--- config.mk ---
export PLATFORM = asap7
export DESIGN_NAME = program_memory_loadable_flat
export DESIGN_NICKNAME = d
export VERILOG_FILES = /design/src/rtl/program_memory_loadable_if.sv /design/src/rtl/program_memory_loadable.sv /design/src/flat_wrapper.sv
export SDC_FILE = /design/constraint.sdc
export NUM_CORES = 1
export LEC_CHECK = 0
export BUFFER_PORTS_ARGS = -buffer_cell BUFx3_ASAP7_75t_R
export CORE_ASPECT_RATIO = 1.1
export CORE_MARGIN = 1
export CORE_UTILIZATION = 55
export CORNER = TC
export DETAILED_ROUTE_END_ITERATION = 6
export PLACE_DENSITY = 0.73
export SLEW_MARGIN = 20
export SYNTH_ARGS = -nofsm -noshare
export SYNTH_HDL_FRONTEND = slang
export SYNTH_SLANG_ARGS = --single-unit
--- constraint.sdc ---
# times in ps, capacitances in fF
create_clock -name clk -period 870 [get_ports clk]
set_input_delay 43.5 -clock clk [delete_from_list [all_inputs] [get_ports clk]]
set_output_delay 43.5 -clock clk [all_outputs]
set_load 2 [all_outputs]
--- src/rtl/program_memory_loadable_if.sv ---
// Fetch and program-load bus of the loadable instruction memory.
// master drives requests and load words; slave is the memory.
interface program_memory_loadable_if #(
   parameter int ADDR_WIDTH = 6,
   parameter int DATA_WIDTH = 16
);
   logic                  fetch_en;
   logic [ADDR_WIDTH-1:0] addr;
   logic [DATA_WIDTH-1:0] data_out;
   logic                  data_valid;
   logic                  load_start;
   logic                  load_valid;
   logic [DATA_WIDTH-1:0] load_data;
   logic                  load_last;
   logic                  load_ready;
   logic                  load_done;
   logic [ADDR_WIDTH:0]   load_count;
   logic                  busy;

   modport master (
      output fetch_en,
      output addr,
      input  data_out,
      input  data_valid,
      output load_start,
      output load_valid,
      output load_data,
      output load_last,
      input  load_ready,
      input  load_done,
      input  load_count,
      input  busy
   );

   modport slave (
      input  fetch_en,
      input  addr,
      output data_out,
      output data_valid,
      input  load_start,
      input  load_valid,
      input  load_data,
      input  load_last,
      output load_ready,
      output load_done,
      output load_count,
      output busy
   );
endinterface

--- src/rtl/program_memory_loadable.sv ---
// Run-time loadable instruction memory: registered fetch port,
// sequential program load, zero-fill of unused words, power-on clear.
module program_memory_loadable #(
   parameter int ADDR_WIDTH = 6,
   parameter int DATA_WIDTH = 16
) (
   input  logic clk,
   input  logic rst_n,
   program_memory_loadable_if.slave bus
);
   localparam int SIZE = 2 ** ADDR_WIDTH;
   localparam logic [ADDR_WIDTH-1:0] LAST = ADDR_WIDTH'(SIZE - 1);

   typedef enum logic [1:0] {
      PCLR,
      IDLE,
      LOAD,
      CLEAR
   } state_t;

   state_t                state;
   state_t                state_n;
   logic [ADDR_WIDTH-1:0] wr_ptr;
   logic [ADDR_WIDTH-1:0] wr_ptr_n;
   logic [ADDR_WIDTH:0]   cnt;
   logic [ADDR_WIDTH:0]   cnt_n;
   logic                  done;
   logic                  done_n;
   logic                  mem_we;
   logic [DATA_WIDTH-1:0] mem_wd;
   logic                  accept;
   logic                  at_end;
   logic                  rd_en;
   logic [DATA_WIDTH-1:0] rd_q;
   logic                  rv_q;

   logic [DATA_WIDTH-1:0] mem [SIZE];

   assign bus.load_ready = (state == LOAD);
   assign bus.busy       = (state != IDLE);
   assign bus.load_done  = done;
   assign bus.load_count = cnt;
   assign bus.data_out   = rd_q;
   assign bus.data_valid = rv_q;

   assign accept = bus.load_valid & bus.load_ready;
   assign at_end = (wr_ptr == LAST);
   // Reads only in IDLE, so a fetch never races a write.
   assign rd_en  = bus.fetch_en & (state == IDLE);

   always_comb begin
      state_n  = state;
      wr_ptr_n = wr_ptr;
      cnt_n    = cnt;
      done_n   = 1'b0;
      mem_we   = 1'b0;
      mem_wd   = '0;
      unique case (state)
         PCLR: begin
            mem_we = 1'b1;
            if (at_end) state_n = IDLE;
            else wr_ptr_n = wr_ptr + 1'b1;
         end
         IDLE: begin
            if (bus.load_start) begin
               state_n  = LOAD;
               wr_ptr_n = '0;
               cnt_n    = '0;
            end
         end
         LOAD: begin
            if (accept) begin
               mem_we = 1'b1;
               mem_wd = bus.load_data;
               cnt_n  = cnt + 1'b1;
               // The last slot ends the load whatever load_last says.
               if (at_end) begin
                  state_n = IDLE;
                  done_n  = 1'b1;
               end else begin
                  wr_ptr_n = wr_ptr + 1'b1;
                  if (bus.load_last) state_n = CLEAR;
               end
            end
         end
         CLEAR: begin
            mem_we = 1'b1;
            if (at_end) begin
               state_n = IDLE;
               done_n  = 1'b1;
            end else begin
               wr_ptr_n = wr_ptr + 1'b1;
            end
         end
         default: begin
            state_n  = PCLR;
            wr_ptr_n = '0;
         end
      endcase
   end

   always_ff @(posedge clk or negedge rst_n) begin
      if (!rst_n) begin
         state  <= PCLR;
         wr_ptr <= '0;
         cnt    <= '0;
         done   <= 1'b0;
      end else begin
         state  <= state_n;
         wr_ptr <= wr_ptr_n;
         cnt    <= cnt_n;
         done   <= done_n;
      end
   end

   always_ff @(posedge clk) begin
      if (mem_we) mem[wr_ptr] <= mem_wd;
   end

   always_ff @(posedge clk or negedge rst_n) begin
      if (!rst_n) begin
         rd_q <= '0;
         rv_q <= 1'b0;
      end else begin
         rv_q <= rd_en;
         if (rd_en) rd_q <= mem[bus.addr];
      end
   end
endmodule

--- src/flat_wrapper.sv ---
// flat-port wrapper written by rule: the top's interface ports become plain ports
module program_memory_loadable_flat 
#(
   parameter int ADDR_WIDTH = 6,
   parameter int DATA_WIDTH = 16
)
  (clk, rst_n, bus_fetch_en, bus_addr, bus_data_out, bus_data_valid, bus_load_start, bus_load_valid, bus_load_data, bus_load_last, bus_load_ready, bus_load_done, bus_load_count, bus_busy);
  program_memory_loadable_if #(.ADDR_WIDTH(ADDR_WIDTH), .DATA_WIDTH(DATA_WIDTH)) bus_i ();
  input  logic clk;
  input  logic rst_n;
  input wire logic [$bits(bus_i.fetch_en)-1:0] bus_fetch_en;
  input wire logic [$bits(bus_i.addr)-1:0] bus_addr;
  output wire logic [$bits(bus_i.data_out)-1:0] bus_data_out;
  output wire logic [$bits(bus_i.data_valid)-1:0] bus_data_valid;
  input wire logic [$bits(bus_i.load_start)-1:0] bus_load_start;
  input wire logic [$bits(bus_i.load_valid)-1:0] bus_load_valid;
  input wire logic [$bits(bus_i.load_data)-1:0] bus_load_data;
  input wire logic [$bits(bus_i.load_last)-1:0] bus_load_last;
  output wire logic [$bits(bus_i.load_ready)-1:0] bus_load_ready;
  output wire logic [$bits(bus_i.load_done)-1:0] bus_load_done;
  output wire logic [$bits(bus_i.load_count)-1:0] bus_load_count;
  output wire logic [$bits(bus_i.busy)-1:0] bus_busy;
  assign bus_i.fetch_en = bus_fetch_en;
  assign bus_i.addr = bus_addr;
  assign bus_data_out = bus_i.data_out;
  assign bus_data_valid = bus_i.data_valid;
  assign bus_i.load_start = bus_load_start;
  assign bus_i.load_valid = bus_load_valid;
  assign bus_i.load_data = bus_load_data;
  assign bus_i.load_last = bus_load_last;
  assign bus_load_ready = bus_i.load_ready;
  assign bus_load_done = bus_i.load_done;
  assign bus_load_count = bus_i.load_count;
  assign bus_busy = bus_i.busy;
  program_memory_loadable #(.ADDR_WIDTH(ADDR_WIDTH), .DATA_WIDTH(DATA_WIDTH)) u_core (.clk(clk), .rst_n(rst_n), .bus(bus_i));
endmodule
== Word-level counts from Yosys, hierarchy flattened ==
Memories as Yosys holds them, arrays and structs flattened. A register that Yosys moved wholly into a read port is not among the register bits.
Cells that the tools add are included.

* Register bits after elaboration: 17
* RAM bits: 1,024
* Bits of input ports: 28
* Output and inout port bits: 27
* Logic and storage cells: 48
* Memories kept: 1

* Add/subtract/negate cells: 2
* Equal/unequal tests: 9
* Muxes and demuxes: 22
* Bitwise operators: 2
* Reduce and logical (&&, ||, !) cells: 7

{| class="wikitable"
|+ Memory list
! memory !! depth !! width !! rd ports !! clocked after memory_dff !! write ports !! RTL line !! source
|-
| u_core.mem || 64 || 16 || 1 || 1 || 1 || program_memory_loadable.sv:37 || <nowiki>logic [DATA_WIDTH-1:0] mem [SIZE];</nowiki>
|}

{| class="wikitable"
|+ Operators with widths
! cell !! count
|-
| 16-bit two-way mux || 2
|-
| 6-bit two-way mux || 3
|-
| 6-bit one-hot mux with 3 select lines || 1
|-
| 7-bit two-way mux || 2
|-
| 7-bit one-hot mux with 2 select lines || 1
|-
| 2-bit two-way mux || 5
|-
| 7-bit by 1-bit adder with 7-bit output (second input constant) || 1
|-
| 6-bit by 1-bit adder with 6-bit output (second input constant) || 1
|-
| 6-bit equality test (second input constant) || 1
|-
| 2-bit one-hot mux with 3 select lines || 1
|-
| 1-bit two-way mux || 5
|-
| 2-bit equality test (second input constant) || 2
|-
| 2-bit by 1-bit != test with 1-bit output (second input constant) || 2
|-
| 2-bit != test (second input constant) || 2
|-
| 1-bit one-hot mux with 2 select lines || 2
|-
| 4-bit AND reduction || 1
|-
| 3-bit != test (second input constant) || 1
|-
| 3-bit AND reduction || 1
|-
| 1-bit AND || 2
|-
| 2-bit by 1-bit equality test with 1-bit output (second input constant) || 1
|-
| 2-bit logical NOT || 1
|-
| 2-bit AND reduction || 1
|-
| 2-bit nonzero test || 1
|-
| 2-bit OR reduction || 1
|-
| 1-bit logical NOT || 1
|}

== Depth between registers and ports, before layout ==
Gate-level depths: netlist (run 1).

* Depth in word-level cells: 6
* Mapped depth: 10
* Mapped depth without buffers: 7

== Worst setup path after synthesis (run 1) ==
OpenSTA, ideal clock, no wires.

* Kind: register -> register
* Start point: register u_core.state[1]
* End point: memory u_core.mem[61][10]
* Setup time: 18.0 ps
* Data arrival time: 319.2 ps
* Data required time: 852.0 ps
* Slack: 532.8 ps
* Cell stages (with the launch flop): 9
* Cell sequence: DFFASRHQNx1 INVx2 AND3x1 OR5x1 BUFx3 OR4x1 BUFx3 NAND2x1 OA21x2

* Longest elaborated chain between the ends: 6

{| class="wikitable"
|+ RTL lines
! element !! RTL line !! source
|-
| start, declared || program_memory_loadable.sv:21 || <nowiki>state_t state;</nowiki>
|-
| start signal, assigned || program_memory_loadable.sv:109 || <nowiki>state <= state_n;</nowiki>
|-
| 2-bit equality test || program_memory_loadable.sv:39, program_memory_loadable.sv:58 ||
|-
| 1-bit AND || program_memory_loadable.sv:46 || <nowiki>assign accept = bus.load_valid & bus.load_ready;</nowiki>
|-
| 1-bit two-way mux || program_memory_loadable.sv:72 || <nowiki>if (accept) begin</nowiki>
|-
| 1-bit one-hot mux with 2 select lines || program_memory_loadable.sv:58 || <nowiki>unique case (state)</nowiki>
|-
| 1-bit two-way mux || program_memory_loadable.sv:117 || <nowiki>if (mem_we) mem[wr_ptr] <= mem_wd;</nowiki>
|-
| 1-bit two-way mux (implied by the code) || program_memory_loadable.sv:117 ||
|-
| end, declared || program_memory_loadable.sv:37 ||
|}

Parallel ways exist; a longest one is shown, timed or not.

== Worst setup path after layout (run 1) ==
* Start point: register u_core.state[1]
* End point: memory u_core.mem[59][6]

The elaborated chain is that of the path after synthesis.

==> flow_summary.toml, run 1 <==
[run_status]
status = "completed"

[sta]
fin_crit_ps = 473.0
finalSetupViolCount = 0
setup_tns_ps = 0
fin_worst_skew_ps = 13.66
rsz0062_at_grt = "false"
hold_viol = 0
period_share = 0.5437
tightestPinTransition_ps = 319.8
slew_violations = 0
fmax_mhz = 2114
slew_headroom = 0.0005922

[drt]
wl_um = 17020
wl_m3_um = 8186
via_per_inst = 8.218
ant_nets = 0
first_pass_iters = 6
wl_m2_um = 6365
drc_errors = 0
post_drt_wl_per_cell_um = 2.908
wl_m4_um = 2107
top_layer_used = "M6"
dr_total_vias = 48090
drt-initial-drc-count = 1497

[clocking]
cts.clk_slew.worst_paths_ps = 19
cts_buffers = 54
cts_tree = "done"
cts_max_level = 2
clk_latency_ps = 113
cts_max_path_buffers = 3
clock-root-buffer = "BUFx8"
clock-sinks = 1057

[yosys]
ys_ff_latch = 1057
post_synth.cell_area_avg_um2 = 0.1256
ys_async_sr_fraction = 0.03122
seq_area_frac_synth = 0.4318
yosysWarnings = 1
yosysMostFrequentCell = "AO21x1"
synth.top_cell.area_share = 0.4145
netlist_instances = 5737
synth_area_leaders = "DFFHQNx1 (41%), AO21x1 (15%), NOR2x1 (15%), BUFx2 (4.2%), OA211x2 (4.2%)"
synthTopCellsByCount = "AO21x1 (1257), NOR2x1 (1251), DFFHQNx1 (1024)"
syn_area_um2 = 720.4
ys_types = 33
synth_area_leader_cell = "DFFHQNx1"
ys.flop_type = "DFFHQNx1"

[pwr]
switching_share = 0.3102
switchingPower_mw = 1.879
power.internal_mw = 4.179
power_density_nw_per_um2 = 8277
seq_power_share = 0.503
power_leakage_nw = 597.7
clkPwrFrac = 0.172
ir_drop_v = 0.002794
power.total_mw = 6.059
power_frac_comb = 0.326

[setup_path]
worst-path-max-fanout = 36
setup.worst_path.start_class = "flip-flop"
reg2reg_depth = 5
worst_setup_path_end_kind = "flip-flop"
crit_family = "simple AND/OR/NAND/NOR gates"
crit_required_ps = 964
worstPathArrival_ps = 567
r2r-end = "u_core.mem[59][6]"
reg2reg_slack_ps = 397
reg2reg_from = "u_core.state[1]"
path_depth = 5
path_cells = "INVx2, AND3x1, AND2x2, BUFx3, OA21x2"
path_buf_inv = 2
criticalPathCategory = "flip-flop to flip-flop"
cp_slowest_cell = "AND2x2"
slowest_delay_ps = 89

[final_layout]
post-route-util = 0.5621
drive_gt1_frac = 0.1552
fillers = 6656
fin_nets = 5484
n_antenna_cell = 0
area_delta_synth_final_pct = 1.605

[die]
pin_count = 55
start_util = 0.5532
fp-row-count = 140
design.core.area_um2 = 1302
die_h_um = 39.96
dieArea_um2 = 1459
die_x_um = 36.51

[place]
portBuffers = 54
dp_hpwl_um = 10450
gp_congestion = 0.6013

[global_route]
grt.total_usage = 0.1346
grt_pass1_wl_um = 24570
grt_pass1_vias = 40180
grt_max_degree = 154
overflow = 0

[worst_hold_path]
hold_start = "bus_load_data[14]"
whs_endpoint = "u_core.mem[53][14]"
holdCritPathClass = "input port to flip-flop"
hold_depth = 3

[job]
max_cap_viol_count = 0
-- how the worst max path moves through the flow --
stage                     slack, ps             from                     end
final                           397  u_core.state[1]       u_core.mem[59][6]
after global routing            383  u_core.state[1]       u_core.mem[59][6]
after CTS                       405  u_core.state[1]       u_core.mem[59][6]
after detailed placement        405      bus_addr[2]  u_core.bus.data_out[5]
after global placement          411      bus_addr[2]  u_core.bus.data_out[5]
after floorplan                 533  u_core.state[1]      u_core.mem[61][10]
-- state kept, by name (all words and copies together) (netlist names) --
| register | flops |
|---|---|
| u_core.bus.data_valid | 1 |
| u_core.mem | 1024 |
| u_core.wr_ptr | 6 |
| u_core.bus.data_out | 16 |
| u_core.state | 2 |
| u_core.bus.load_done | 1 |
| u_core.bus.load_count | 7 |
-- cells in the final DEF, fill, tap and decap left out, drive strengths merged --
master	Yosys	routed
DFFHQN	1024	1024
AND5	5	5
NAND2	311	311
OAI21	6	6
TIEHI	1	33
AND2	62	62
OR2	4	4
NOR3	1	1
AO21	1257	1257
NOR2	1251	1251
OR3	11	11
AO221	128	128
OR5	2	2
AO22	2	2
OA221	64	64
XNOR2	1	1
OA211	257	257
BUF	517	245
INV	556	560
OR4	20	20
OA22	2	2
AND4	7	7
OA21	200	200
AND3	15	15
DFFASRHQN	33	33
-- power groups by stage --
stage               Combinational (mW)  Clock [mW]  Sequential, mW
floorplan                         1.76           0            3.04
global placement                  1.92           0            3.10
detailed placement                1.93           0            3.10
CTS                               1.95        1.04            3.05
global route                      2.06        1.08            3.08
finish                            1.97        1.04            3.05
-- cells by family after synthesis --
group / Yosys count / share of synthesized area
buf+inv: 1073 / 0.08935
other cells: 1 / 0.00006071
xor+xnor: 1 / 0.0002226
simple gates: 1689 / 0.2076
compound gates: 1916 / 0.2709
flops: 1057 / 0.4318
-- worst min-delay path: stages --
cell and delay [ps]:
BUFx3 13, AND2x2 39, AO21x1 35
-- metal layers --
layer	vias up	global-route usage
M7	-	0
M3	3150	0.2752
M1	18250	-
M6	0	0
M4	243	0.03294
M5	8	0.01947
M2	26440	0.3277
-- metrics by stage --
stage                     instance area, um^2  std cells  setup slack, ps  hold slack, ps
after CTS                               727.3       5834            405.4          0.2120
after global routing                    732.0       5852            383.3          0.6414
after floorplan                         721.8       5769            532.8           22.34
final                                   732.0       5852            397.0           7.089
after global placement                  702.5       5714            410.7           56.26
after detailed placement                702.9       5717            405.2           56.15
-- cell type report --
cell class / instances / area, um^2 / area share
Multi-Input combinational cell: 3606 / 344.9 / 0.4712
Sequential cell: 1057 / 311.1 / 0.4250
Inverter: 556 / 24.42 / 0.03336
Clock buffer: 97 / 22.95 / 0.03135
Timing Repair Buffer: 148 / 16.64 / 0.02273
Tap cell: 351 / 10.24 / 0.01398
Tie cell: 33 / 1.443 / 0.001972
Clock inverter: 4 / 0.2916 / 0.0003984
-- what timing repair did --
action,in CTS,in global routing
hold buffers,16,3
setup buffers,0,0
hold endpoints to repair,55,26
gates resized for setup,0,0
Power figures use the tool's default switching activity.
==> run 2, diff against run 1 <==
==> constraint.sdc (replaced) <==
# times in ps, capacitances in fF
create_clock -name clk -period 440 [get_ports clk]
set_input_delay 22 -clock clk [delete_from_list [all_inputs] [get_ports clk]]
set_output_delay 22 -clock clk [all_outputs]
set_load 2 [all_outputs]
==> flow_summary.toml, run 2 (same netlist as run 1, synthesis figures left out) <==
[setup_path]
r2r-end = "u_core.mem[46][6]"
setup.worst_path.start_class = "flip-flop"
cp_slowest_cell = "AND4x1"
criticalPathCategory = "flip-flop to flip-flop"
reg2reg_depth = 7
path_cells = "INVx3, OR3x1, AND4x1, AND2x2, BUFx6f, NOR2x1, AO21x1"
reg2reg_slack_ps = 28
crit_required_ps = 537
worst-path-max-fanout = 20
slowest_delay_ps = 82
reg2reg_from = "u_core.state[0]"
worst_setup_path_end_kind = "flip-flop"
path_buf_inv = 2
crit_family = "simple AND/OR/NAND/NOR gates"
worstPathArrival_ps = 509

[final_layout]
area_delta_synth_final_pct = 3.232
fin_cells = 5957
multi_input_area_um2 = 344.9
fin_nets = 5589
drive_gt1_frac = 0.1711
seq_area_um2 = 311.1
n_antenna_cell = 0
final_common_cell = "AO21x1"
final_cell_mix = "AO21x1 (1257), NOR2x1 (1251), DFFHQNx1 (1024), INVx1 (551), NAND2x1 (311)"
largest_reg_flops = 1024
postLayoutCellArea_um2 = 743.7
top_register = "u_core.mem"
fillers = 6588

[drt]
drt-initial-drc-count = 1562
wl_um = 16190
drc_errors = 0
first_pass_iters = 5
post_drt_wl_per_cell_um = 2.718
via_per_inst = 7.994
dr_total_vias = 47620
ant_nets = 0

[place]
gp_congestion = 0.5941
detailed_place.area_um2 = 716.8
dp_slack_ps = 52.91
portBuffers = 54
dp_hpwl_um = 10440
placed_cells = 5814

[sta]
final.setup.worst_slack_ps = 28.40
fin_crit_ps = 411.6
setup_tns_ps = 0
rsz0062_at_grt = "false"
tightestPinTransition_ps = 211.9
slew_violations = 0
hold_viol = 0
whs_ps = 8.429
period_share = 0.9354
finalSetupViolCount = 0
fin_worst_skew_ps = 13.11
slew_headroom = 0.3378
fmax_mhz = 2430

[clocking]
cts_hold_buf = 42
clock-sinks = 1057
clk_latency_ps = 113
cts_tree = "done"
clock-root-buffer = "BUFx8"
cts_buffers = 54
cts_max_level = 2
postCtsSetupBuffers = 0
post_cts_resized = 0
cts.clk_slew.worst_paths_ps = 20
cts_max_path_buffers = 3

[die]
design.core.area_um2 = 1302
die_x_um = 36.51
die_h_um = 39.96
dieArea_um2 = 1459
fp-row-count = 140
start_util = 0.5532
pin_count = 55

[worst_hold_path]
holdCritPathClass = "input port to flip-flop"
hold_start = "bus_load_data[8]"
hold_depth = 5
whs_endpoint = "u_core.mem[50][8]"

[global_route]
grt_pass1_vias = 40460
overflow = 0
grt_pass1_wl_um = 23840
grt_max_degree = 78
grt.total_usage = 0.1286

[pwr]
ir_drop_v = 0.005136
power_leakage_nw = 622.3
power_density_nw_per_um2 = 16150

[run_status]
status = "completed"

[job]
max_cap_viol_count = 0
[run 2: cell count changes in the layout (fill, tap and decap cells not counted), moves of 4 or more]
cell / delta
BUFx2: +24
BUFx6f: +72
BUFx10: +6
BUFx3: +16
BUFx4f: -11
BUFx8: +4
BUFx16f: -12
[run 2: cell type report]
cell class	instances	share of cell area
clock inverter	10	0.001608
sequential	1057	0.4183
tap	351	0.01376
clock buffer	91	0.03048
inverter	556	0.03284
multi-input combinational	3606	0.4638
tie	33	0.001941
timing repair buffer	253	0.03729
[run 2: power breakdown]
group	internal (mW)	total, mW	switching (mW)
clock	1.08	2.08	0.997
combinational	2.17	3.92	1.76
sequential	5.06	6.01	0.944
[run 2: per-layer routing]
metal  up-vias  global-route usage  wire length (um)  part of all wire
M2       26010              0.3265              6312              0.39
M5           2             0.01333               215             0.013
M7           -           0.0002642                 4           0.00025
M6           2           0.0005858                 7           0.00043
M1       18460                   -                 -                 -
M4         192             0.03356              2036              0.13
M3        2959              0.2539              7618              0.47
[run 2: worst reg2reg max path, stage by stage (launching register included)]
cell and delay [ps]:
DFFASRHQNx1 77, INVx3 25, OR3x1 49, AND4x1 83, AND2x2 76, BUFx6f 50
NOR2x1 15, AO21x1 23
[run 2: through the flow]
stage	util	power (mW)
after global placement	0.5504	9.949
after global routing	0.5711	12.34
final	0.5711	12.01
after detailed placement	0.5504	9.979
after CTS	0.5711	12.00
after floorplan	-	9.489
[run 2: how the worst max path moves through the flow]
stage,startpoint,to,slack (ps),cells after the start
floorplan,u_core.state[1],u_core.mem[61][10],103,8
global placement,u_core.state[1],u_core.mem[61][13],57,7
detailed placement,u_core.state[0],u_core.mem[46][3],53,6
CTS,u_core.state[0],u_core.mem[46][6],40,7
global route,u_core.state[0],u_core.mem[46][6],24,7
finish,u_core.state[0],u_core.mem[46][6],28,7
==> run 3, diff against run 2 <==
--- a/config.mk
+++ b/config.mk
@@ -11,6 +11,7 @@
 export CORE_UTILIZATION = 55
 export CORNER = TC
 export DETAILED_ROUTE_END_ITERATION = 6
+export GPL_ROUTABILITY_DRIVEN = 0
 export PLACE_DENSITY = 0.73
 export SLEW_MARGIN = 20
 export SYNTH_ARGS = -nofsm -noshare
==> constraint.sdc (replaced) <==
# times in ps, capacitances in fF
create_clock -name clk -period 400 [get_ports clk]
set_input_delay 20 -clock clk [delete_from_list [all_inputs] [get_ports clk]]
set_output_delay 20 -clock clk [all_outputs]
set_load 2 [all_outputs]
==> flow_summary.toml, run 3 (same netlist as run 1, synthesis figures left out) <==
[clocking]
cts.clk_slew.worst_paths_ps = 18
clock-root-buffer = "BUFx8"
cts_tree = "done"
clock-sinks = 1057
clk_latency_ps = 112
postCtsSetupBuffers = 0
cts_max_level = 2
cts_max_path_buffers = 3
cts_buffers = 53

[die]
die_x_um = 36.51
start_util = 0.5532
pin_count = 55
die_h_um = 39.96
fp-row-count = 140
design.core.area_um2 = 1302
dieArea_um2 = 1459

[setup_path]
setup.worst_path.start_class = "flip-flop"
worst_setup_path_end_kind = "flip-flop"
crit_required_ps = 496
reg2reg_from = "u_core.state[0]"
worstPathArrival_ps = 484
worst-path-max-fanout = 24
r2r-end = "u_core.mem[46][15]"
reg2reg_slack_ps = 13
reg2reg_depth = 7
criticalPathCategory = "flip-flop to flip-flop"

[sta]
hold_viol = 0
slew_headroom = 0.2681
tightestPinTransition_ps = 234.2
fin_worst_skew_ps = 13.14
slew_violations = 0
fmax_mhz = 2582
rsz0062_at_grt = "false"
final.setup.worst_slack_ps = 12.75
setup_tns_ps = 0
finalSetupViolCount = 0
fin_crit_ps = 387.2
period_share = 0.9681
whs_ps = 9.736

[worst_hold_path]
holdCritPathClass = "input port to flip-flop"
hold_depth = 5
whs_endpoint = "u_core.mem[52][14]"
hold_start = "bus_load_data[14]"

[drt]
post_drt_wl_per_cell_um = 2.600
wl_um = 15610
ant_nets = 0
drt-initial-drc-count = 1444
via_per_inst = 7.888
dr_total_vias = 47350
first_pass_iters = 4
drc_errors = 0

[final_layout]
drive_gt1_frac = 0.1778
final_common_cell = "AO21x1"
n_antenna_cell = 0
fillers = 6604
fin_nets = 5636
largest_reg_flops = 1024
top_register = "u_core.mem"
final_cell_mix = "AO21x1 (1257), NOR2x1 (1251), DFFHQNx1 (1024), INVx1 (551), NAND2x1 (311)"
area_delta_synth_final_pct = 3.683

[pwr]
power_leakage_nw = 628.8
power_density_nw_per_um2 = 17450
ir_drop_v = 0.005970
power.total_mw = 13.03

[global_route]
grt_pass1_wl_um = 23240
use_m2 = 0.3080
grt.total_usage = 0.1244
grt_use_m4 = 0.02403
grt_pass1_vias = 40850
busiest_layer = "M2"
grt_util_m3 = 0.2590
grt_max_degree = 69
overflow = 0

[place]
dp_hpwl_um = 9894
portBuffers = 54
dp_slack_ps = 25.91

[run_status]
status = "completed"

[job]
max_cap_viol_count = 0
[run 3: cell count changes in the layout (fill, tap and decap cells not counted), moves of 3 or more]
cell    change
BUFx2      +13
BUFx24      -5
BUFx3      +13
BUFx4f      +4
BUFx6f     +24
BUFx8       -3
[run 3: layer usage]
layer  vias to the layer above  routed length [um]  part of all wire
M5                           2                 207             0.013
M2                       26170                6124              0.39
M3                        2476                7624              0.49
M6                           0                   6           0.00038
M7                           -                   0                 0
M4                         158                1644              0.11
M1                       18550                   -                 -
[run 3: worst max path at each step]
stage,slack (ps),depth (start not counted),to,startpoint
after global placement,31,6,u_core.mem[57][15],u_core.state[0]
after floorplan,63,8,u_core.mem[61][10],u_core.state[1]
final,13,7,u_core.mem[46][15],u_core.state[0]
after global routing,8,7,u_core.mem[46][15],u_core.state[0]
after detailed placement,26,6,u_core.mem[57][15],u_core.state[0]
after CTS,22,6,u_core.mem[57][15],u_core.state[0]
[run 3: cell type report]
cell class	count	area, um^2	share of cell area
clock buffers	91	21.21	0.02840
clock inverters	8	0.6998	0.0009369
inverters	556	24.42	0.03269
multi-input cells	3606	344.9	0.4617
flip-flops and latches	1057	311.1	0.4165
well taps	351	10.24	0.01370
tie cells	33	1.443	0.001932
repair buffers	301	32.94	0.04409
[run 3: what timing repair did]
action | in CTS | in global routing
hold buffers | 53 | 0
gates resized for setup | 0 | 0
endpoints found under the hold margin | 314 | 0
[run 3: worst max-delay path, cell delays in order, from the launching register on]
cell and delay, ps:
DFFASRHQNx1 76, INVx3 25, OR3x1 49, AND4x1 81
AND2x2 51, BUFx6f 36, NOR2x1 17, AO21x1 23
[run 3: metrics by stage]
step	instance area [um^2]	std cells	util
2_1_floorplan	721.8	5769	-
3_3_place_gp	721.2	5851	0.5538
3_5_place_dp	721.2	5851	0.5538
4_1_cts	747.0	6003	0.5736
5_1_grt	747.0	6003	0.5736
6_report	747.0	6003	0.5736
[run 3: report_power, final]
part | switching (mW) | leakage [nW] | total [mW] | internal (mW)
Combinational | 1.89 | 360 | 4.29 | 2.40
Sequential | 1.00 | 236 | 6.57 | 5.57
Clock | 1.07 | 32.9 | 2.17 | 1.09
